The PDK used here is IHP SG13G2 with a modified .lib file: the timing, capacitance and power values were changed, while the .lef, .gds and wire RC files are unchanged. All results below are for the modified .lib, and differ from what the original PDK gives.

===== config.mk =====
export PLATFORM = ihp-sg13g2
export DESIGN_NAME = mux_test_sequencer_flat
export DESIGN_NICKNAME = d
export VERILOG_FILES = /design/src/rtl/mux_test_sequencer_if.sv /design/src/rtl/mux_test_sequencer.sv /design/src/flat_wrapper.sv
export SDC_FILE = /design/constraint.sdc
export NUM_CORES = 1
export LEC_CHECK = 0
export ABC_AREA = 1
export BUFFER_PORTS_ARGS = -buffer_cell sg13g2_buf_2
export CORE_MARGIN = 24
export CORE_UTILIZATION = 58
export DETAILED_ROUTE_END_ITERATION = 16
export LIB_FILES = /design/modified/sg13g2_stdcell_typ_1p20V_25C.lib
export PLACE_DENSITY = 0.82
export RECOVER_POWER = 50
export REMOVE_ABC_BUFFERS = 1
export SYNTH_ARGS = -nofsm -noshare
export SYNTH_HDL_FRONTEND = slang
export SYNTH_SLANG_ARGS = --single-unit

===== constraint.sdc =====
create_clock -name wb_clk_i -period 1.5 [get_ports wb_clk_i]
set_clock_uncertainty 0.2 [all_clocks]
set_input_delay 0.075 -clock wb_clk_i [delete_from_list [all_inputs] [get_ports wb_clk_i]]
set_output_delay 0.075 -clock wb_clk_i [all_outputs]
set_load 0.02 [all_outputs]

===== src/rtl/mux_test_sequencer_if.sv =====
// Stimulus/response bundle between the sequencer and the 4:1 mux under test.
// The sequencer drives selects and data; the mux returns its two outputs.
interface mux_test_sequencer_if;
  logic [3:0] stim_i;
  logic [1:0] stim_s;
  logic       gf_out;
  logic       bfg_out;

  modport master (output stim_i, output stim_s, input gf_out, input bfg_out);
  modport slave  (input stim_i, input stim_s, output gf_out, output bfg_out);
endinterface


===== src/rtl/mux_test_sequencer.sv =====
// Sweeps all 64 {s1,s0,i3..i0} vectors through the mux under test, checks both
// mux outputs against the golden function and each other, and keeps error stats.
module mux_test_sequencer #(
  parameter int unsigned SETTLE_CYCLES = 8,
  parameter int unsigned CNT_W         = 8
) (
  input  logic                 wb_clk_i,
  input  logic                 wb_rst_i,
  input  logic                 start,
  input  logic                 abort,
  input  logic                 loop_en,
  mux_test_sequencer_if.master mux,
  output logic                 busy,
  output logic                 done,
  output logic                 pass,
  output logic [CNT_W-1:0]     gf_err_cnt,
  output logic [CNT_W-1:0]     bfg_err_cnt,
  output logic [CNT_W-1:0]     diff_cnt,
  output logic [5:0]           first_fail_vec,
  output logic                 first_fail_valid
);
  typedef enum logic [1:0] {IDLE, DRIVE, SAMPLE, DONE} state_t;

  localparam logic [7:0] SETTLE_INIT = 8'(SETTLE_CYCLES - 1);

  state_t           state_q, state_d;
  logic [5:0]       vec_q, vec_d;
  logic [7:0]       settle_q, settle_d;
  logic [1:0]       gf_sync_q, gf_sync_d;
  logic [1:0]       bfg_sync_q, bfg_sync_d;
  logic             busy_q, busy_d;
  logic             done_q, done_d;
  logic             pass_q, pass_d;
  logic [CNT_W-1:0] gf_cnt_q, gf_cnt_d;
  logic [CNT_W-1:0] bfg_cnt_q, bfg_cnt_d;
  logic [CNT_W-1:0] diff_cnt_q, diff_cnt_d;
  logic [5:0]       ff_vec_q, ff_vec_d;
  logic             ff_valid_q, ff_valid_d;

  logic [3:0] data_bits;
  logic       exp_bit, gf_bad, bfg_bad, out_diff;

  function automatic logic [CNT_W-1:0] sat_inc(input logic [CNT_W-1:0] c, input logic hit);
    return (hit && (c != '1)) ? c + CNT_W'(1) : c;
  endfunction

  always_comb begin
    data_bits = vec_q[3:0];
    exp_bit   = data_bits[vec_q[5:4]];
    gf_bad    = gf_sync_q[1] != exp_bit;
    bfg_bad   = bfg_sync_q[1] != exp_bit;
    out_diff  = gf_sync_q[1] != bfg_sync_q[1];
  end

  always_comb begin
    state_d    = state_q;
    vec_d      = vec_q;
    settle_d   = settle_q;
    gf_sync_d  = {gf_sync_q[0], mux.gf_out};
    bfg_sync_d = {bfg_sync_q[0], mux.bfg_out};
    busy_d     = busy_q;
    done_d     = done_q;
    pass_d     = pass_q;
    gf_cnt_d   = gf_cnt_q;
    bfg_cnt_d  = bfg_cnt_q;
    diff_cnt_d = diff_cnt_q;
    ff_vec_d   = ff_vec_q;
    ff_valid_d = ff_valid_q;

    // Abort is evaluated first so a coincident start is dropped and a
    // SAMPLE-cycle abort leaves the counters untouched.
    if (abort) begin
      if (state_q != IDLE) begin
        state_d = IDLE;
        vec_d   = '0;
        busy_d  = 1'b0;
        done_d  = 1'b0;
        pass_d  = 1'b0;
      end
    end else begin
      unique case (state_q)
        IDLE, DONE: begin
          if (start) begin
            state_d    = DRIVE;
            vec_d      = '0;
            settle_d   = SETTLE_INIT;
            busy_d     = 1'b1;
            done_d     = 1'b0;
            pass_d     = 1'b0;
            gf_cnt_d   = '0;
            bfg_cnt_d  = '0;
            diff_cnt_d = '0;
            ff_valid_d = 1'b0;
          end
        end
        DRIVE: begin
          if (settle_q == 8'd0) state_d = SAMPLE;
          else                  settle_d = settle_q - 8'd1;
        end
        SAMPLE: begin
          gf_cnt_d   = sat_inc(gf_cnt_q, gf_bad);
          bfg_cnt_d  = sat_inc(bfg_cnt_q, bfg_bad);
          diff_cnt_d = sat_inc(diff_cnt_q, out_diff);
          if ((gf_bad || bfg_bad) && !ff_valid_q) begin
            ff_vec_d   = vec_q;
            ff_valid_d = 1'b1;
          end
          if (vec_q != 6'd63 || loop_en) begin
            vec_d    = vec_q + 6'd1;
            settle_d = SETTLE_INIT;
            state_d  = DRIVE;
          end else begin
            state_d = DONE;
            busy_d  = 1'b0;
            done_d  = 1'b1;
            pass_d  = (gf_cnt_d == '0) && (bfg_cnt_d == '0) && (diff_cnt_d == '0);
          end
        end
        default: state_d = IDLE;
      endcase
    end
  end

  always_ff @(posedge wb_clk_i) begin
    if (wb_rst_i) begin
      state_q    <= IDLE;
      vec_q      <= '0;
      settle_q   <= '0;
      gf_sync_q  <= '0;
      bfg_sync_q <= '0;
      busy_q     <= 1'b0;
      done_q     <= 1'b0;
      pass_q     <= 1'b0;
      gf_cnt_q   <= '0;
      bfg_cnt_q  <= '0;
      diff_cnt_q <= '0;
      ff_vec_q   <= '0;
      ff_valid_q <= 1'b0;
    end else begin
      state_q    <= state_d;
      vec_q      <= vec_d;
      settle_q   <= settle_d;
      gf_sync_q  <= gf_sync_d;
      bfg_sync_q <= bfg_sync_d;
      busy_q     <= busy_d;
      done_q     <= done_d;
      pass_q     <= pass_d;
      gf_cnt_q   <= gf_cnt_d;
      bfg_cnt_q  <= bfg_cnt_d;
      diff_cnt_q <= diff_cnt_d;
      ff_vec_q   <= ff_vec_d;
      ff_valid_q <= ff_valid_d;
    end
  end

  assign mux.stim_i       = vec_q[3:0];
  assign mux.stim_s       = vec_q[5:4];
  assign busy             = busy_q;
  assign done             = done_q;
  assign pass             = pass_q;
  assign gf_err_cnt       = gf_cnt_q;
  assign bfg_err_cnt      = bfg_cnt_q;
  assign diff_cnt         = diff_cnt_q;
  assign first_fail_vec   = ff_vec_q;
  assign first_fail_valid = ff_valid_q;
endmodule


===== src/flat_wrapper.sv =====
// flat-port wrapper written by rule: the top's interface ports become plain ports
module mux_test_sequencer_flat 
#(
  parameter int unsigned SETTLE_CYCLES = 8,
  parameter int unsigned CNT_W         = 8
)
  (wb_clk_i, wb_rst_i, start, abort, loop_en, busy, done, pass, gf_err_cnt, bfg_err_cnt, diff_cnt, first_fail_vec, first_fail_valid, mux_stim_i, mux_stim_s, mux_gf_out, mux_bfg_out);
  mux_test_sequencer_if mux_i ();
  input  logic wb_clk_i;
  input  logic wb_rst_i;
  input  logic start;
  input  logic abort;
  input  logic loop_en;
  output logic busy;
  output logic done;
  output logic pass;
  output logic [CNT_W-1:0] gf_err_cnt;
  output logic [CNT_W-1:0] bfg_err_cnt;
  output logic [CNT_W-1:0] diff_cnt;
  output logic [5:0] first_fail_vec;
  output logic first_fail_valid;
  output wire logic [$bits(mux_i.stim_i)-1:0] mux_stim_i;
  output wire logic [$bits(mux_i.stim_s)-1:0] mux_stim_s;
  input wire logic [$bits(mux_i.gf_out)-1:0] mux_gf_out;
  input wire logic [$bits(mux_i.bfg_out)-1:0] mux_bfg_out;
  assign mux_stim_i = mux_i.stim_i;
  assign mux_stim_s = mux_i.stim_s;
  assign mux_i.gf_out = mux_gf_out;
  assign mux_i.bfg_out = mux_bfg_out;
  mux_test_sequencer #(.SETTLE_CYCLES(SETTLE_CYCLES), .CNT_W(CNT_W)) u_core (.wb_clk_i(wb_clk_i), .wb_rst_i(wb_rst_i), .start(start), .abort(abort), .loop_en(loop_en), .mux(mux_i), .busy(busy), .done(done), .pass(pass), .gf_err_cnt(gf_err_cnt), .bfg_err_cnt(bfg_err_cnt), .diff_cnt(diff_cnt), .first_fail_vec(first_fail_vec), .first_fail_valid(first_fail_valid));
endmodule

===== ihp-sg13g2_excerpts/config.mk =====
# Excerpt of ihp-sg13g2/config.mk
# A value set with ?= is a default, which the design's own settings replace.
export DONT_USE_CELLS += \
sg13g2_lgcp_1 \
sg13g2_sighold \
sg13g2_slgcp_1 \
sg13g2_dfrbp_2
export IO_PLACER_V ?= Metal2
export IO_PLACER_H ?= Metal3
export MIN_ROUTING_LAYER    ?= Metal2
export MAX_ROUTING_LAYER    ?= Metal5

===== ihp-sg13g2_excerpts/tech.lef =====
# Excerpt of ihp-sg13g2/lef/sg13g2_tech.lef
LAYER Metal1
  TYPE ROUTING ;
  DIRECTION HORIZONTAL ;
  PITCH 0.42 ;
  WIDTH 0.16 ;
END Metal1
LAYER Metal2
  TYPE ROUTING ;
  DIRECTION VERTICAL ;
  PITCH 0.48 ;
  WIDTH 0.20 ;
END Metal2
LAYER Metal3
  TYPE ROUTING ;
  DIRECTION HORIZONTAL ;
  PITCH 0.42 ;
  WIDTH 0.20 ;
END Metal3
LAYER Metal4
  TYPE ROUTING ;
  DIRECTION VERTICAL ;
  PITCH 0.48 ;
  WIDTH 0.20 ;
END Metal4
LAYER Metal5
  TYPE ROUTING ;
  DIRECTION HORIZONTAL ;
  PITCH 0.42 ;
  WIDTH 0.20 ;
END Metal5
# Excerpt of ihp-sg13g2/lef/sg13g2_stdcell.lef
SITE CoreSite
  CLASS CORE ;
  SIZE 0.48 BY 3.78 ;
END CoreSite

===== ihp-sg13g2_excerpts/setRC.tcl =====
# Excerpt of ihp-sg13g2/setRC.tcl
# kohm/um and pF/um, for estimates until the routed wires are extracted.
set_layer_rc -layer Metal2 -resistance 2.53519E-03 -capacitance 1.69121E-04
set_layer_rc -layer Metal3 -resistance 1.54329E-03 -capacitance 1.82832E-04
set_layer_rc -layer Metal4 -resistance 6.31424E-04 -capacitance 1.66454E-04
set_layer_rc -layer Metal5 -resistance 6.84051E-04 -capacitance 8.57431E-05
set_wire_rc -signal -resistance 2.07259E-03 -capacitance 1.73072E-04
set_wire_rc -clock -resistance 2.48603E-03 -capacitance 1.44812E-04

===== ihp-sg13g2_excerpts/modified/cells.lib =====
/* modified .lib: these are not the original PDK's values */
/* An excerpt, not the whole library; the values are the modified ones that the flow read. Cells:
   for some kinds of gate, the type with the most total area after synthesis (run 1). Some cells of
   the worst setup path after synthesis (run 1) are included. Some of that path's arcs have their
   delay table, with only the index points near the path's slews and loads. The other tables are
   samples, cut to their first index points. Everything else is left out. */
/* /design/modified/sg13g2_stdcell_typ_1p20V_25C.lib (modified) */
library (sg13g2_stdcell_typ_1p20V_25C) {
  delay_model : table_lookup;
  capacitive_load_unit (1,pf);
  leakage_power_unit : "1pW";
  time_unit : "1ns";
  voltage_unit : "1V";
  nom_voltage : 1.2;
  power_lut_template (POWER_7x7ds1) {
    variable_1 : input_transition_time;
    variable_2 : total_output_net_capacitance;
  }
  lu_table_template (TIMING_DELAY_7x7ds1) {
    variable_1 : input_net_transition;
    variable_2 : total_output_net_capacitance;
  }
  power_lut_template (passive_POWER_7x1ds1) {
    variable_1 : input_transition_time;
  }
  cell (sg13g2_a21oi_1) {
    area : 9.072;
    cell_leakage_power : 89.2921;
    pin (Y) {
      direction : "output";
      function : "!((A1*A2)+B1)";
      timing () {
        related_pin : "A1";
        timing_sense : negative_unate;
        timing_type : combinational;
        cell_rise (TIMING_DELAY_7x7ds1) {
          index_1 ("0.0186, 0.0966");
          index_2 ("0.001, 0.0234");
          values ( \
            "0.0483175, 0.184064", \
            "0.0748272, 0.217497" \
          );
        }
      }
    }
    pin (A1) {
      direction : "input";
      capacitance : 0.00364684;
    }
    pin (A2) {
      direction : "input";
      capacitance : 0.00368988;
    }
    pin (B1) {
      direction : "input";
      capacitance : 0.00348273;
    }
  }
  cell (sg13g2_and2_1) {
    area : 9.072;
    cell_leakage_power : 77.0616;
    pin (X) {
      direction : "output";
      function : "(A*B)";
      timing () {
        related_pin : "A";
        timing_sense : positive_unate;
        timing_type : combinational;
        cell_rise (TIMING_DELAY_7x7ds1) {
          index_1 ("0.0186, 0.0966, 0.174");
          index_2 ("0.001, 0.0234");
          values ( \
            "0.0457453, 0.0932066", \
            "0.0679562, 0.116089", \
            "0.0825316, 0.131235" \
          );
        }
      }
    }
    pin (A) {
      direction : "input";
      capacitance : 0.0021866;
    }
    pin (B) {
      direction : "input";
      capacitance : 0.00218106;
    }
  }
  cell (sg13g2_buf_1) {
    area : 7.2576;
    cell_leakage_power : 71.7061;
    pin (X) {
      direction : "output";
      function : "A";
      timing () {
        related_pin : "A";
        timing_sense : positive_unate;
        timing_type : combinational;
        cell_rise (TIMING_DELAY_7x7ds1) {
          index_1 ("0.0186, 0.0966");
          index_2 ("0.001, 0.0234, 0.039");
          values ( \
            "0.0367787, 0.0853331, 0.117579", \
            "0.061401, 0.110429, 0.142727" \
          );
        }
      }
    }
    pin (A) {
      direction : "input";
      capacitance : 0.00239919;
    }
  }
  cell (sg13g2_dfrbpq_1) {
    area : 48.9888;
    cell_leakage_power : 193.996;
    pin (Q) {
      direction : "output";
      function : "IQ";
      timing () {
        related_pin : "CLK";
        timing_sense : non_unate;
        timing_type : rising_edge;
        cell_rise (TIMING_DELAY_7x7ds1) {
          index_1 ("0.0186, 0.0966");
          index_2 ("0.0234, 0.039, 0.0648");
          values ( \
            "0.221556, 0.264872, 0.336742", \
            "0.259702, 0.303134, 0.374646" \
          );
        }
      }
    }
    pin (CLK) {
      direction : "input";
      capacitance : 0.0034344;
      internal_power () {
        rise_power (passive_POWER_7x1ds1) {
          index_1 ("0.0186, 0.0966, 0.174");
          values ( \
            "0.0198842, 0.0191889, 0.0192364" \
          );
        }
      }
    }
    pin (D) {
      direction : "input";
      capacitance : 0.00176033;
    }
    pin (RESET_B) {
      direction : "input";
      capacitance : 0.00630746;
    }
    ff (IQ,IQN) {
      clear : "RESET_B'";
      clocked_on : "CLK";
      next_state : "D";
    }
  }
  cell (sg13g2_inv_1) {
    area : 5.4432;
    cell_leakage_power : 51.0326;
    pin (Y) {
      direction : "output";
      function : "!(A)";
      timing () {
        related_pin : "A";
        timing_sense : negative_unate;
        timing_type : combinational;
        cell_rise (TIMING_DELAY_7x7ds1) {
          index_1 ("0.0186, 0.0966");
          index_2 ("0.001, 0.0234");
          values ( \
            "0.0143953, 0.0594278", \
            "0.0278834, 0.0891653" \
          );
        }
      }
      internal_power () {
        related_pin : "A";
        rise_power (POWER_7x7ds1) {
          index_1 ("0.0186, 0.0966");
          index_2 ("0.001, 0.0234, 0.039");
          values ( \
            "0.00212572, 0.00273354, 0.00272518", \
            "0.00212509, 0.00239519, 0.00250251" \
          );
        }
      }
    }
    pin (A) {
      direction : "input";
      capacitance : 0.00283878;
    }
  }
  cell (sg13g2_nand2_1) {
    area : 7.2576;
    cell_leakage_power : 51.1847;
    pin (Y) {
      direction : "output";
      function : "!(A*B)";
      timing () {
        related_pin : "A";
        timing_sense : negative_unate;
        timing_type : combinational;
        cell_rise (TIMING_DELAY_7x7ds1) {
          index_1 ("0.0186, 0.0966");
          index_2 ("0.001, 0.0234");
          values ( \
            "0.0161298, 0.0616708", \
            "0.031031, 0.0919542" \
          );
        }
      }
      internal_power () {
        related_pin : "B";
        rise_power (POWER_7x7ds1) {
          index_1 ("0.0186, 0.0966");
          index_2 ("0.001, 0.0234, 0.039");
          values ( \
            "0.00193733, 0.00208386, 0.00205935", \
            "0.00178582, 0.00194866, 0.00195382" \
          );
        }
      }
    }
    pin (A) {
      direction : "input";
      capacitance : 0.00245304;
    }
    pin (B) {
      direction : "input";
      capacitance : 0.0025314;
    }
  }
  cell (sg13g2_nor2_1) {
    area : 7.2576;
    cell_leakage_power : 48.9249;
    pin (Y) {
      direction : "output";
      function : "!(A+B)";
    }
    pin (A) {
      direction : "input";
      capacitance : 0.00337515;
    }
    pin (B) {
      direction : "input";
      capacitance : 0.00324016;
    }
  }
  cell (sg13g2_nor2b_1) {
    area : 9.072;
    pin (Y) {
      direction : "output";
      function : "!(A+!B_N)";
      timing () {
        related_pin : "A";
        timing_sense : negative_unate;
        timing_type : combinational;
        cell_fall (TIMING_DELAY_7x7ds1) {
          index_1 ("0.0186, 0.0966");
          index_2 ("0.001, 0.0234");
          values ( \
            "0.0146495, 0.0493874", \
            "0.0288631, 0.080258" \
          );
        }
      }
    }
    pin (A) {
      direction : "input";
      capacitance : 0.00324506;
    }
    pin (B_N) {
      direction : "input";
      capacitance : 0.00251518;
    }
  }
  cell (sg13g2_o21ai_1) {
    area : 9.072;
    cell_leakage_power : 62.0536;
    pin (Y) {
      direction : "output";
      function : "!((A1+A2)*B1)";
      timing () {
        related_pin : "A1";
        timing_sense : negative_unate;
        timing_type : combinational;
        cell_rise (TIMING_DELAY_7x7ds1) {
          index_1 ("0.0186, 0.0966");
          index_2 ("0.001, 0.0234");
          values ( \
            "0.0427786, 0.143121", \
            "0.0610229, 0.16386" \
          );
        }
      }
    }
    pin (A1) {
      direction : "input";
      capacitance : 0.00333783;
    }
    pin (A2) {
      direction : "input";
      capacitance : 0.00330719;
    }
    pin (B1) {
      direction : "input";
      capacitance : 0.00317753;
    }
  }
  cell (sg13g2_tiehi) {
    area : 7.2576;
    cell_leakage_power : 47.0335;
    pin (L_HI) {
      direction : "output";
      function : "1";
    }
  }
  cell (sg13g2_xor2_1) {
    area : 14.5152;
    cell_leakage_power : 101.649;
    pin (X) {
      direction : "output";
      function : "(A^B)";
      timing () {
        related_pin : "A";
        timing_sense : non_unate;
        timing_type : combinational;
        cell_rise (TIMING_DELAY_7x7ds1) {
          index_1 ("0.0186, 0.0966");
          index_2 ("0.001, 0.0234");
          values ( \
            "0.0657733, 0.213547", \
            "0.0978204, 0.250619" \
          );
        }
      }
    }
    pin (A) {
      direction : "input";
      capacitance : 0.00557291;
    }
    pin (B) {
      direction : "input";
      capacitance : 0.00498154;
    }
  }
}

Results with the modified .lib:
==> Word level (Yosys, flattened, before mapping) <==
Index checks and enable logic that the tools add are counted.
{ "word_totals": {"out_inout_bits": 40, "word_cells": 102, "in_bits": 7, "ff_bits": 54} }
{ "classes": {"add_sub_neg": 5, "bitwise": 1, "n_reduce_logical": 25, "magnitude_cmp": 1, "eq_ne": 19, "n_mux": 38} }
{ "op_table": {"columns": ["cell", "count"], "rows": [
  ["$mux 8", 7],
  ["$pmux 8 s2", 3],
  ["$logic_not 8->1", 4],
  ["$add 8x1->8 const B", 3],
  ["$mux 6", 4],
  ["$ne 8x8->1 const B", 3],
  ["$pmux 8 s3", 1],
  ["$reduce_and 4->1", 4],
  ["$pmux 6 s2", 1],
  ["$mux 1", 11],
  ["$mux 2", 5],
  ["$reduce_and 3->1", 3],
  ["$pmux 1 s2", 4],
  ["$sub 8x1->8 const B", 1],
  ["$add 6x1->6 const B", 1],
  ["$logic_and 1x1->1", 6],
  ["$ne 2x1->1 const B", 3],
  ["$ne 3x2->1 const B", 2],
  ["$ne 3x3->1 const B", 2],
  ["$ne 6x6->1 const B", 1],
  ["$pmux 2 s3", 1],
  ["$eq 2x2->1 const B", 2],
  ["$ne 2x2->1 const B", 2],
  ["$reduce_bool 2->1", 2],
  ["other kinds (10)", 13]
]} }

==> Logic depth before layout (Yosys ltp) <==
Gate-level depths: netlist (run 1).
{ "depth": {"word_depth": 11, "mapped_depth": 18, "mapped_depth_nobuf": 18} }

==> Least setup slack after synthesis (run 1) <==
No wires, ideal clock.
{ "synth_path": {"path_type": "register to register", "startpoint": "register u_core.vec_q[1]", "endpoint": "register u_core.pass_q (netlist: u_core.pass)", "path_stages_with_launch": 19, "arrival_ns": 0.881, "required_time_ns": 1.183, "slack_ns": 0.302, "n_path_buf": 0, "setup_time_ns": 0.117, "synth_period_minus_slack_ns": 1.198, "cell_sequence": "dfrbpq_1 -> nand2_1 -> inv_1 -> nand2_2 -> nor2_2 -> nand2_2 -> nor2_2 -> nand2b_2 -> nand2_1 -> nand2_1 -> inv_1 -> nand2_1 -> inv_1 -> nand2_1 -> nor2_1 -> nand3_1 -> nor2b_1 -> nor2b_1 -> nor2b_1"} }
{ "synth_between": {"elab_chain_cells": 11, "word_cells_on_any_way": 19, "classes_between": "4 x eq/ne; 7 x mux; 8 x reduce/logical"} }
{ "synth_lines": {"columns": ["element", "line", "rtl"], "rows": [
  ["start: declaration", "mux_test_sequencer.sv:27", "logic [5:0] vec_q, vec_d;"],
  ["start signal: assignment", "mux_test_sequencer.sv:141", "vec_q <= vec_d;"],
  ["$bmux 1 s2", "mux_test_sequencer.sv:49", "exp_bit = data_bits[vec_q[5:4]];"],
  ["$mux 1 (not written as such)", "mux_test_sequencer.sv:49", null],
  ["$ne 1x1->1 (on tied branches)", "mux_test_sequencer.sv:50, mux_test_sequencer.sv:51", null],
  ["$logic_and 1x1->1", "mux_test_sequencer.sv:44", "return (hit && (c != '1)) ? c + CNT_W'(1) : c;"],
  ["$mux 8", "mux_test_sequencer.sv:44", null],
  ["$logic_not 8->1", "mux_test_sequencer.sv:116", "pass_d = (gf_cnt_d == '0) && (bfg_cnt_d == '0) && (diff_cnt_d == '0);"],
  ["$logic_and 1x1->1 (2 in a row)", "mux_test_sequencer.sv:116", null],
  ["$mux 1", "mux_test_sequencer.sv:108", "if (vec_q != 6'd63 || loop_en) begin"],
  ["$pmux 1 s2", "mux_test_sequencer.sv:81", "unique case (state_q)"],
  ["$mux 1", "mux_test_sequencer.sv:72", "if (abort) begin"],
  ["end signal: assignment", "mux_test_sequencer.sv:147", "pass_q <= pass_d;"],
  ["end: declaration", "mux_test_sequencer.sv:33", "logic pass_q, pass_d;"]
]} }
Parallel ways exist; a longest one is shown, timed or not. The select of a mux whose other input is x is not followed.
A chain may end at the register's enable or synchronous reset.

==> Final worst setup path (run 1) <==
{ "layout_path": {"startpoint": "register u_core.vec_q[4]", "endpoint": "register u_core.gf_cnt_q[7] (netlist: u_core.gf_err_cnt[7])"} }
{ "layout_between": {"elab_chain_cells": 6} }
{ "layout_lines": {"columns": ["element", "line", "rtl"], "rows": [
  ["$bmux 1 s2", "mux_test_sequencer.sv:49", null],
  ["$mux 1 (not written as such)", "mux_test_sequencer.sv:49", null],
  ["$ne 1x1->1", "mux_test_sequencer.sv:50", "gf_bad = gf_sync_q[1] != exp_bit;"],
  ["$logic_and 1x1->1", "mux_test_sequencer.sv:44", null],
  ["$mux 8", "mux_test_sequencer.sv:44", null],
  ["$pmux 8 s2", "mux_test_sequencer.sv:81", null],
  ["end signal: assignment", "mux_test_sequencer.sv:148", "gf_cnt_q <= gf_cnt_d;"],
  ["end: declaration", "mux_test_sequencer.sv:34", "logic [CNT_W-1:0] gf_cnt_q, gf_cnt_d;"]
]} }
No other way between the ends. The select of a mux whose other input is x is not followed.

==> Cells and area after synthesis (run 1), for the excerpt's cell types <==
{ "synth_cell_usage": {"columns": ["cell", "count", "area_um2"], "rows": [
  ["dfrbpq_1", 54, 2645.4],
  ["nand2_1", 103, 747.5],
  ["inv_1", 78, 424.6],
  ["o21ai_1", 44, 399.2],
  ["nor2_1", 36, 261.3],
  ["a21oi_1", 14, 127.0],
  ["nor2b_1", 13, 117.9],
  ["buf_1", 8, 58.1],
  ["and2_1", 5, 45.4],
  ["xor2_1", 1, 14.5],
  ["tiehi", 1, 7.3],
  ["types not in the excerpt (15)", 80, 820.0],
  ["all cells", 437, 5668.0]
]} }

==> Cell delays on the worst setup path before layout (run 1) <==
No wires, ideal clock.
{ "synth_path_start": {"path_type": "register to register", "launch_clk_at_ns": 0.0000} }
{ "synth_arcs": {"columns": ["cell", "pins", "edges", "input_slew_ns", "fanout", "output_load_pF", "cell_delay_ns", "t_out_ns"], "rows": [
  ["dfrbpq_1", "CLK -> Q", "rise -> rise", 0.0000, 5, 0.0321, 0.2367, 0.2367],
  ["nand2_1", "B -> Y", "rise -> fall", 0.1380, 1, 0.0028, 0.0543, 0.2910],
  ["inv_1", "A -> Y", "fall -> rise", 0.0352, 3, 0.0117, 0.0405, 0.3314],
  ["nand2_2", "A -> Y", "rise -> fall", 0.0404, 3, 0.0118, 0.0416, 0.3731],
  ["nor2_2", "B -> Y", "fall -> rise", 0.0429, 3, 0.0116, 0.0481, 0.4212],
  ["nand2_2", "A -> Y", "rise -> fall", 0.0462, 3, 0.0118, 0.0430, 0.4642],
  ["nor2_2", "B -> Y", "fall -> rise", 0.0448, 2, 0.0082, 0.0410, 0.5053],
  ["nand2b_2", "B -> Y", "rise -> fall", 0.0374, 3, 0.0087, 0.0358, 0.5411],
  ["nand2_1", "A -> Y", "fall -> rise", 0.0298, 2, 0.0062, 0.0294, 0.5705],
  ["nand2_1", "A -> Y", "rise -> fall", 0.0299, 4, 0.0100, 0.0515, 0.6220],
  ["inv_1", "A -> Y", "fall -> rise", 0.0493, 1, 0.0026, 0.0235, 0.6454],
  ["nand2_1", "B -> Y", "rise -> fall", 0.0178, 1, 0.0028, 0.0300, 0.6754],
  ["inv_1", "A -> Y", "fall -> rise", 0.0221, 1, 0.0026, 0.0183, 0.6938],
  ["nand2_1", "B -> Y", "rise -> fall", 0.0138, 1, 0.0032, 0.0302, 0.7239],
  ["nor2_1", "B -> Y", "fall -> rise", 0.0231, 1, 0.0025, 0.0305, 0.7544],
  ["nand3_1", "A -> Y", "rise -> fall", 0.0269, 1, 0.0032, 0.0426, 0.7970],
  ["nor2b_1", "A -> Y", "fall -> rise", 0.0372, 1, 0.0033, 0.0368, 0.8338],
  ["nor2b_1", "A -> Y", "rise -> fall", 0.0335, 1, 0.0032, 0.0210, 0.8548],
  ["nor2b_1", "A -> Y", "fall -> rise", 0.0164, 1, 0.0018, 0.0262, 0.8810]
]} }
{ "synth_capture": {"arrival_ns": 0.8810, "required_time_ns": 1.1833, "slack_ns": 0.3024} }

Results with the modified .lib:
==> results of run 1 <==
cell usage after synthesis:
| library cell | count |
|---|---|
| inv_2 | 4 |
| nor2b_1 | 13 |
| nor3_1 | 7 |
| nand2b_2 | 2 |
| inv_4 | 2 |
| and2_1 | 5 |
| nand2_2 | 4 |
| o21ai_1 | 44 |
| nor4_1 | 1 |
| dfrbpq_1 | 54 |
| buf_1 | 8 |
| nand4_1 | 4 |
| a22oi_1 | 4 |
| nor2_2 | 6 |
| nor2b_2 | 1 |
| nand3b_1 | 3 |
| tiehi | 1 |
| xor2_1 | 1 |
| inv_8 | 1 |
| nand2b_1 | 7 |
| nand3_1 | 26 |
| a21o_1 | 8 |
| inv_1 | 78 |
| nor2_1 | 36 |
| a21oi_1 | 14 |
| nand2_1 | 103 |
critical path, stage by stage, from the launching register on:
cell and delay, ps:
dfrbpq_1 260, inv_1 50, nand2_1 20, nand3_1 100, nand3_1 60, nand3_1 80, nor2_1 70, nand2_1 70
nor2_1 100, and2_1 100, nand3_1 50, inv_1 40, o21ai_1 40, inv_1 30
power by group through the flow:
stage / Clock, mW / Sequential (mW) / Combinational, mW
after floorplan: 0 / 3.64 / 0.178
after global placement: 0 / 3.64 / 0.252
after detailed placement: 0 / 3.64 / 0.260
after CTS: 0.646 / 3.60 / 0.272
after global routing: 0.705 / 3.59 / 0.309
final: 0.625 / 3.60 / 0.274
per-layer routing:
| metal | share of wire, % | wire, um |
|---|---|---|
| Metal5 | 0.38 | 42 |
| Metal2 | 53 | 5858 |
| Metal3 | 43 | 4776 |
| Metal4 | 3.8 | 423 |
metrics by stage:
| stage | hold WS, ps | instances |
|---|---|---|
| final | 14.40 | 563 |
| after global routing | 29.88 | 563 |
| after CTS | 3.905 | 560 |
| after detailed placement | -5.572 | 542 |
| after global placement | -6.485 | 542 |
| after floorplan | -78.32 | 482 |
cells in the final DEF, fill, tap and decap left out, drive strengths merged, types with 8 or more instances in the layout:
cell	count
a21o	8
nor2b	14
inv	85
dfrbpq	54
nand2b	9
tiehi	54
nand2	107
nand3	26
nor2	42
buf	74
o21ai	44
a21oi	14
state kept, by name (all words and copies together) (netlist names), 2 cells and up:
signal and flops:
u_core.bfg_err_cnt 8, u_core.diff_cnt 8, u_core.gf_err_cnt 8, u_core.settle_q 8, u_core.first_fail_vec 6, u_core.vec_q 6, u_core.bfg_sync_q 2, u_core.gf_sync_q 2
u_core.state_q 2
layout make-up:
type | count | area, um^2 | share of cell area [%]
flip-flops and latches | 54 | 2645 | 39.28
multi-input cells | 289 | 2464 | 36.58
repair buffers | 70 | 580.6 | 8.621
inverters | 85 | 493.5 | 7.328
tie cells | 54 | 391.9 | 5.819
clock buffers | 11 | 159.7 | 2.371
worst max-delay path by stage:
| stage | startpoint | endpoint |
|---|---|---|
| after floorplan | u_core.vec_q[4] | u_core.first_fail_vec[0] |
| after global placement | u_core.vec_q[4] | u_core.first_fail_vec[5] |
| after detailed placement | u_core.vec_q[4] | u_core.first_fail_vec[3] |
| after CTS | u_core.vec_q[4] | u_core.first_fail_vec[3] |
| after global routing | u_core.vec_q[4] | u_core.first_fail_vec[5] |
| final | u_core.vec_q[4] | u_core.gf_err_cnt[7] |
cells by family (layout without fill, tap and decap cells):
logic type / Yosys count / in the layout / synth area share (%)
AND/OR/NAND/NOR: 218 / 218 / 31.37
other: 1 / 54 / 0.1280
flip-flops: 54 / 54 / 46.67
AO/OA/AOI/OAI: 70 / 70 / 11.84
XOR/XNOR: 1 / 1 / 0.2561
buffers and inverters: 93 / 166 / 9.731
timing repair:
action,CTS,global route
setup buffers,0,3
endpoints found under the hold margin,14,0
setup endpoints to repair,0,5
hold buffers,7,0
==> run metrics, run 1 <==
WP data arrival=1240 ps; detailed-route vias per instance=5.163; Rel. slew slack=90.48%; hold path depth=6; Fillers=482; GR Util Metal4=0.08498%; clock-pin slew on the worst setup and hold paths=40 ps; Synth area leaders=dfrbpq_1 47%, nand2_1 13%, inv_1 7.5%; critical path endpoint category=flop; setup TNS=0 ps; min Tclk post-route=1380 ps; CTS buffer count=9; CTS tree=built; synthesized area=0.005668 mm^2; first-pass GRT wire length=17710 um; Final Power=4.497 mW; Critical Path Start Type=flop; launch point of the worst hold path=start; Root Driver=buf_4; Setup CP Type=reg -> reg; post-CTS sizing=0; RR Endpoint=u_core.gf_err_cnt[7]; WL per Instance=19.71 um; Ports=47; Clock power frac=13.9%; R2R depth=13; Metal3 Resource Use GR=11.22%; vias in the first global route=2937; maxcap violations=0; detailed placement HPWL=8961 um; Worst-Margin Slew=238.7 ps; total track usage=7.157%; CTS sink cnt=54; max-fanout violation count=0; setup ws final=120.5 ps; #FFs+latches synth=54; Initial DRC Count=228; Worst Path Required=1360 ps; die area=0.02157 mm^2; final setup vio count=0; Final period util=91.97%; sequential power share=80.0%; fin nets=570; num rows=25; Net Sw Power=539.6 uW; busiest grt layer=Metal2; sequential area share after synthesis=46.67%; Metal2 Resource Use GR=18.12%; Syn Inst Count=437; Tap Cells=0; Layout Area Growth over Synthesis=18.82%; total length of routed wires=11100 um; I/O Buffers=46; DP Area=0.006514 mm^2; Net Sw Frac=12.00%; antenna cell count=0; initial antenna violation count=0; dpl ws=83.72 ps; endpoints failing hold=0; total number of vias=2907; Worst Hold Class=in -> reg; Synth area leader=dfrbpq_1; Clock Latency Late Sink=170 ps; Leak=129.1 nW; core area=0.009299 mm^2; cell area after layout=0.006735 mm^2; CTS max path bufs=2; Yosys cell types=26; max-slew violations=0; combinational group share of total power=6.1%; Pwr Density=667.6 mW/mm^2; share of post-route cells with drive strength above 1=6.394%; pin count of the biggest net entering global routing=9; top cell type's share of synthesized area=46.67%; R2R setup slack=120 ps; critical path fanouts, max=7; reg-to-reg startpoint=u_core.vec_q[4]; Worst Hold End=u_core.bfg_err_cnt[0]; Finished Core Util=72.43%; Max Freq=0.7249 GHz; GR Overflow Total=0; Ys Warns=1; Initial Util=60.96%; htree depth=3; routability-driven placement congestion ratio=0.5208; worst vdd ir=12030 uV; status=completed; Die Y=146.9 um; DR pass1 iterations=4; RSZ-0062 raised after global routing=no; ANT nets after route=0; Avg Cell Area, Syn=12.97 um^2; # DRC=0; Die X-Extent=146.9 um; Int Pwr=3.957 mW
No activity file was read; power rests on OpenSTA's default activity.
==> run 2, diff against run 1 <==
CELL_PAD_IN_SITES_DETAIL_PLACEMENT = 0   (was unset)
CELL_PAD_IN_SITES_GLOBAL_PLACEMENT = 2   (was unset)
CORE_MARGIN = 20   (was 24)
CORE_UTILIZATION = 36   (was 58)
PLACE_DENSITY = unset   (was 0.82)
PLACE_DENSITY_LB_ADDON = 0.1   (was unset)
Results with the modified .lib:
==> run 2 against run 1 <==
Compared with the run above: clock-buffer cell count stayed put; cell area is 0.13% lower; sequential share of layout area is 0.053 points higher; wire length is 5.0% higher; die area is 27% higher; flip-flop and latch count stayed put; clock power is 3.8% higher; global-route usage is 1.1 points lower; worst setup slack worse by 18 ps; first-iteration DRC count is 40% lower.
==> run metrics, run 2 (synthesis results as in run 1) <==
antenna cell count=0 (unchanged); WL per Instance=20.74 um (was 19.71 um); Metal2 WL=6186 um (was 5858 um); first-pass GRT wire length=18710 um (was 17710 um); post-CTS sizing=0 (unchanged); Metal4 routed WL=79 um (was 423 um); reg-to-reg startpoint=u_core.vec_q[4] (unchanged); min Tclk post-route=1398 ps (was 1380 ps); core area=0.01515 mm^2 (was 0.009299 mm^2); num rows=32 (was 25); most frequent cells in the layout=103 x nand2_1, 78 x inv_1, 57 x buf_1, 54 x dfrbpq_1, 54 x tiehi (was 103 x nand2_1, 78 x inv_1, 58 x buf_1, 54 x dfrbpq_1, 54 x tiehi); total number of vias=2839 (was 2907); die area=0.02738 mm^2 (was 0.02157 mm^2); initial antenna violation count=0 (unchanged); detailed placement HPWL=9459 um (was 8961 um); Clock power frac=14.4% (was 13.9%); total length of routed wires=11660 um (was 11100 um); Net Sw Frac=12.45% (was 12.00%); critical path fanouts, max=7 (unchanged); vias in the first global route=3055 (was 2937); clock-pin slew on the worst setup and hold paths=40 ps (about the same); Max Freq=0.7155 GHz (was 0.7249 GHz); max-slew violations=0 (unchanged); Rel. slew slack=90.71% (was 90.48%); WL Metal3=5392 um (was 4776 um); pin count of the biggest net entering global routing=9 (unchanged); RSZ-0062 raised after global routing=no (unchanged); sequential power share=79.6% (was 80.0%); Int Pwr=3.953 mW (was 3.957 mW); CP Capture Point=u_core.gf_err_cnt[3] (was u_core.gf_err_cnt[7]); Die Y=165.5 um (was 146.9 um); Initial DRC Count=137 (was 228); R2R depth=13 (unchanged); htree depth=3 (unchanged); maxcap violations=0 (unchanged); Critical Path Start Type=flop (unchanged); DR pass1 iterations=4 (unchanged); CP cell instances=inv_1 > nand2_1 > nand3_1 > nand3_1 > nand3_1 > nor2_1 > nand2_1 > nand2_1 > nand3_1 > o21ai_1 > nand2_1 > dlygate4sd3_1 > inv_1 (was inv_1 > nand2_1 > nand3_1 > nand3_1 > nand3_1 > nor2_1 > nand2_1 > nor2_1 > and2_1 > nand3_1 > inv_1 > o21ai_1 > inv_1); RR Endpoint=u_core.gf_err_cnt[3] (was u_core.gf_err_cnt[7]); Layout Area Growth over Synthesis=18.66% (was 18.82%); total track usage=6.072% (was 7.157%); I/O Buffers=46 (unchanged); max-fanout violation count=0 (unchanged); Worst Hold Class=in -> reg (unchanged); Net Sw Power=562.4 uW (was 539.6 uW); critical path endpoint category=flop (unchanged); combinational group share of total power=6.0% (was 6.1%); Die X-Extent=165.5 um (was 146.9 um); share of post-route cells with drive strength above 1=6.584% (was 6.394%); setup TNS=0 ps (unchanged); CTS max path bufs=2 (unchanged); # DRC=0 (unchanged); CTS hold repair buffers=6 (was 7); highest-delay cell along the critical path=dlygate4sd3_1 (was dfrbpq_1); fin nets=569 (was 570); Ports=47 (unchanged); Pwr Density=671.4 mW/mm^2 (was 667.6 mW/mm^2); Root Driver=buf_4 (unchanged); routability-driven placement congestion ratio=0.4880 (was 0.5208); status=completed (unchanged); CTS tree=built (unchanged); worst vdd ir=9425 uV (was 12030 uV); Final Power=4.516 mW (was 4.497 mW); CTS buffer count=9 (unchanged); final setup vio count=0 (unchanged); Leak=414.5 nW (was 129.1 nW); R2R setup slack=100 ps (was 120 ps); Setup CP Type=reg -> reg (unchanged); ANT nets after route=0 (unchanged); most common cell after layout, fill and taps aside=nand2_1 (unchanged); CP max stage delay=280 ps (was 260 ps); endpoints failing hold=0 (unchanged); Tap Cells=0 (unchanged); Clock Latency Late Sink=170 ps (about the same); Critical path origin=u_core.vec_q[4] (unchanged); Worst-Margin Slew=233.0 ps (was 238.7 ps); detailed-route vias per instance=5.052 (was 5.163); Post-CTS Setup Bufs=0 (unchanged); Final period util=93.17% (was 91.97%); Worst Path Required=1370 ps (was 1360 ps); GR Overflow Total=0 (unchanged); WP data arrival=1260 ps (was 1240 ps); CTS sink cnt=54 (unchanged); Initial Util=37.40% (was 60.96%)
run 2: final cells by class:
class / instances / area, um^2
clock buffers: 11 / 159.7
fillers: 1010 / 8428
inverters: 85 / 493.5
multi-input cells: 289 / 2464
flip-flops and latches: 54 / 2645
tie cells: 54 / 391.9
repair buffers: 69 / 571.5
run 2: per-layer routing:
layer / track usage (%) / part of all wire, %
Metal2: 14.47 / 53
Metal3: 10.26 / 46
Metal4: 0 / 0.68
Metal5: 0 / 0
run 2: power by group through the flow:
| stage | clock [mW] | combinational [mW] | sequential [mW] |
|---|---|---|---|
| 6_report | 0.649 | 0.271 | 3.60 |
| 5_1_grt | 0.725 | 0.309 | 3.59 |
| 4_1_cts | 0.679 | 0.277 | 3.59 |
| 3_5_place_dp | 0 | 0.267 | 3.64 |
| 3_3_place_gp | 0 | 0.267 | 3.64 |
| 2_1_floorplan | 0 | 0.178 | 3.64 |
run 2: metrics by stage:
stage               area, um^2  instances  hold WS (ps)  setup WS (ps)  utilization (%)
finish                    6726        562         13.92          102.5            44.38
global route              6726        562         42.11          24.42            44.38
CTS                       6800        562         12.15          126.7            44.88
detailed placement        6543        545        -5.272          149.9            43.18
global placement          6543        545        -6.082          167.5            43.18
floorplan                 5995        482        -78.32          256.1                -
run 2: worst max-delay path, delay by kind of cell, from the launching register on:
family	cells	cell delay (ps)
flip-flops	1	250
AND/OR/NAND/NOR	9	460
AO/OA/AOI/OAI	1	30
buffers and inverters	3	350
run 2: how the worst min path moves through the flow:
stage / from / end / cells after the start
after floorplan: wb_rst_i / u_core.bfg_sync_q[0] / 1
after global routing: start / u_core.gf_err_cnt[1] / 6
after CTS: start / u_core.gf_err_cnt[1] / 6
final: start / u_core.gf_err_cnt[1] / 6
after global placement: mux_bfg_out / u_core.bfg_sync_q[0] / 2
after detailed placement: mux_bfg_out / u_core.bfg_sync_q[0] / 2
==> run 3, diff against run 2 <==
CORE_ASPECT_RATIO = 2   (was unset)
SETUP_SLACK_MARGIN = 0.5   (was unset)
Results with the modified .lib:
==> run 3 against run 2 <==
Compared with the run above: the flow now finishes with violations (hold timing); critical path depth grew 1; clock power increased by 41%; cell area grew 20%; combinational power increased by 58%; worst setup slack better by 140 ps; clock-buffer cell count stayed put; critical endpoint is now u_core.gf_err_cnt[7]; highest routed layer unchanged.
==> run metrics, run 3 (synthesis results as in run 1) <==
detailed placement HPWL=10350 um (was 9459 um); endpoints failing hold=1 (was 0); Clock Latency Late Sink=130 ps (was 170 ps); fin nets=666 (was 569); I/O Buffers=46 (unchanged); Net Sw Power=655.9 uW (was 562.4 uW); CTS tree=built (unchanged); CP max stage delay=220 ps (was 280 ps); detailed-route vias per instance=4.951 (was 5.052); post-route insts no fill=659 (was 562); vias in the first global route=3192 (was 3055); CTS max path bufs=2 (unchanged); sequential power share=72.9% (was 79.6%); Most common cell on crit path=nand3_1; die area=0.02799 mm^2 (was 0.02738 mm^2); Final period util=83.84% (was 93.17%); Die X-Extent=128.7 um (was 165.5 um); Top Family by Delay on Critical Path=simple AND/OR/NAND/NOR gates (unchanged); DR pass1 iterations=4 (unchanged); Metal4 routed WL=590 um (was 79 um); worst vdd ir=21230 uV (was 9425 uV); Setup CP Type=reg -> reg (unchanged); Root Driver=buf_8 (was buf_4); Initial Util=36.91% (was 37.40%); Fillers=1003 (was 1010); total number of vias=3263 (was 2839); Layout Area Growth over Synthesis=42.32% (was 18.66%); Die Y=217.5 um (was 165.5 um); htree depth=3 (unchanged); # DRC=0 (unchanged); max-slew violations=0 (unchanged); WP data arrival=1080 ps (was 1260 ps); antenna cell count=0 (unchanged); Rel. slew slack=93.39% (was 90.71%); GR Overflow Total=0 (unchanged); initial antenna violation count=0 (unchanged); Net Sw Frac=13.22% (was 12.45%); share of post-route cells with drive strength above 1=24.43% (was 6.584%); total length of routed wires=14010 um (was 11660 um); CP cell instances=inv_2 > nand2_2 > nand3_1 > nand3_1 > nand3_1 > buf_4 > nor2_2 > nand2_2 > nor2_2 > and2_2 > nand3_1 > inv_1 > o21ai_1 > inv_1 (was inv_1 > nand2_1 > nand3_1 > nand3_1 > nand3_1 > nor2_1 > nand2_1 > nand2_1 > nand3_1 > o21ai_1 > nand2_1 > dlygate4sd3_1 > inv_1); Worst Hold Class=in -> reg (unchanged); multi-input logic area=0.002756 mm^2 (was 0.002464 mm^2); pin count of the biggest net entering global routing=9 (unchanged); setup TNS=0 ps (unchanged); CTS hold repair buffers=3 (was 6); routability-driven placement congestion ratio=0.4938 (was 0.4880); Max Freq=0.7952 GHz (was 0.7155 GHz); Initial DRC Count=150 (was 137); final setup vio count=0 (unchanged); register area=0.002669 mm^2 (was 0.002645 mm^2); Metal2 WL=8672 um (was 6186 um); num rows=46 (was 32); most common cell after layout, fill and taps aside=buf_1 (was nand2_1); Ports=47 (unchanged); Tap Cells=0 (unchanged); maxcap violations=0 (unchanged); Leak=362.5 nW (was 414.5 nW); first-pass GRT wire length=21280 um (was 18710 um); WL Metal3=4744 um (was 5392 um); Clock power frac=18.4% (was 14.4%); Worst Path Required=1320 ps (was 1370 ps); critical path endpoint category=flop (unchanged); core area=0.01536 mm^2 (was 0.01515 mm^2); ANT nets after route=0 (unchanged); worst path bufs/invs=4 (was 3); highest-delay cell along the critical path=dfrbpq_1 (was dlygate4sd3_1); total track usage=7.000% (was 6.072%); min Tclk post-route=1258 ps (was 1398 ps); CTS sink cnt=54 (unchanged); Critical Path Start Type=flop (unchanged); Int Pwr=4.305 mW (was 3.953 mW); most frequent cells in the layout=126 x buf_1, 72 x inv_1, 56 x nand2_1, 54 x tiehi, 51 x nand2_2 (was 103 x nand2_1, 78 x inv_1, 57 x buf_1, 54 x dfrbpq_1, 54 x tiehi); failing checks=hold timing; Worst-Margin Slew=165.6 ps (was 233.0 ps); hold slack=-9.320 ps (was 13.92 ps); combinational group share of total power=8.6% (was 6.0%); dpl cells=547 (was 545); status=complete, but fails checks (was completed); clock-pin slew on the worst setup and hold paths=30 ps (was 40 ps); max-fanout violation count=0 (unchanged); critical path fanouts, max=5 (was 7); RSZ-0062 raised after global routing=yes (was no); CTS buffer count=9 (unchanged); WL per Instance=21.25 um (was 20.74 um); Pwr Density=615.1 mW/mm^2 (was 671.4 mW/mm^2)
[run 3: path summary, 6_finish.rpt]
path	start	end	slack, ps	cells after the start
setup / recovery	u_core.vec_q[4]	u_core.gf_err_cnt[7]	240	14
setup reg to reg	u_core.vec_q[4]	u_core.gf_err_cnt[7]	240	14
hold reg to reg	u_core.gf_sync_q[0]	u_core.gf_sync_q[1]	40	1
hold / removal	abort	u_core.settle_q[7]	-9	4
[run 3: stage by stage]
| stage | utilization (%) | setup slack (ps) | power, mW | hold slack, ps | cell area (um^2) |
|---|---|---|---|---|---|
| 6_report | 52.53 | 242.4 | 4.962 | -9.320 | 8067 |
| 5_1_grt | 52.53 | 140.0 | 5.089 | -12.33 | 8067 |
| 4_1_cts | 50.07 | 295.7 | 4.939 | -24.48 | 7689 |
| 3_5_place_dp | 42.76 | 9.507 | 3.914 | -5.951 | 6566 |
| 3_3_place_gp | 42.76 | 22.88 | 3.913 | -7.722 | 6566 |
| 2_1_floorplan | - | 256.1 | 3.820 | -78.32 | 5995 |
[run 3: metal layers]
| layer | share of wire [%] | global-route usage, % |
|---|---|---|
| Metal2 | 62 | 20.12 |
| Metal5 | 0 | 0 |
| Metal3 | 34 | 8.591 |
| Metal4 | 4.2 | 0.4871 |
[run 3: cell type report]
cell class	instances	area share, %
tie	54	4.858
sequential	54	33.09
timing repair buffer	166	18.56
multi-input combinational	289	34.17
clock buffer	11	2.991
inverter	85	6.343
[run 3: power groups by stage]
stage / combinational, mW / clock [mW] / sequential, mW
after floorplan: 0.178 / 0 / 3.64
after global placement: 0.274 / 0 / 3.64
after detailed placement: 0.275 / 0 / 3.64
after CTS: 0.370 / 0.951 / 3.62
after global routing: 0.472 / 1.00 / 3.62
final: 0.429 / 0.915 / 3.62
[run 3: what timing repair did]
action,4_1_cts,5_1_grt
endpoints found under the setup margin,50,50
setup buffers,69,29
hold endpoints to repair,6,1
resized for setup,87,46
pin swaps,32,34
[run 3: worst register-to-register path: stages (launching register included)]
cell	delay [ps]
dfrbpq_1	220
inv_2	40
nand2_2	20
nand3_1	110
nand3_1	70
nand3_1	60
buf_4	70
nor2_2	50
nand2_2	40
nor2_2	40
and2_2	90
nand3_1	50
inv_1	40
o21ai_1	30
inv_1	20
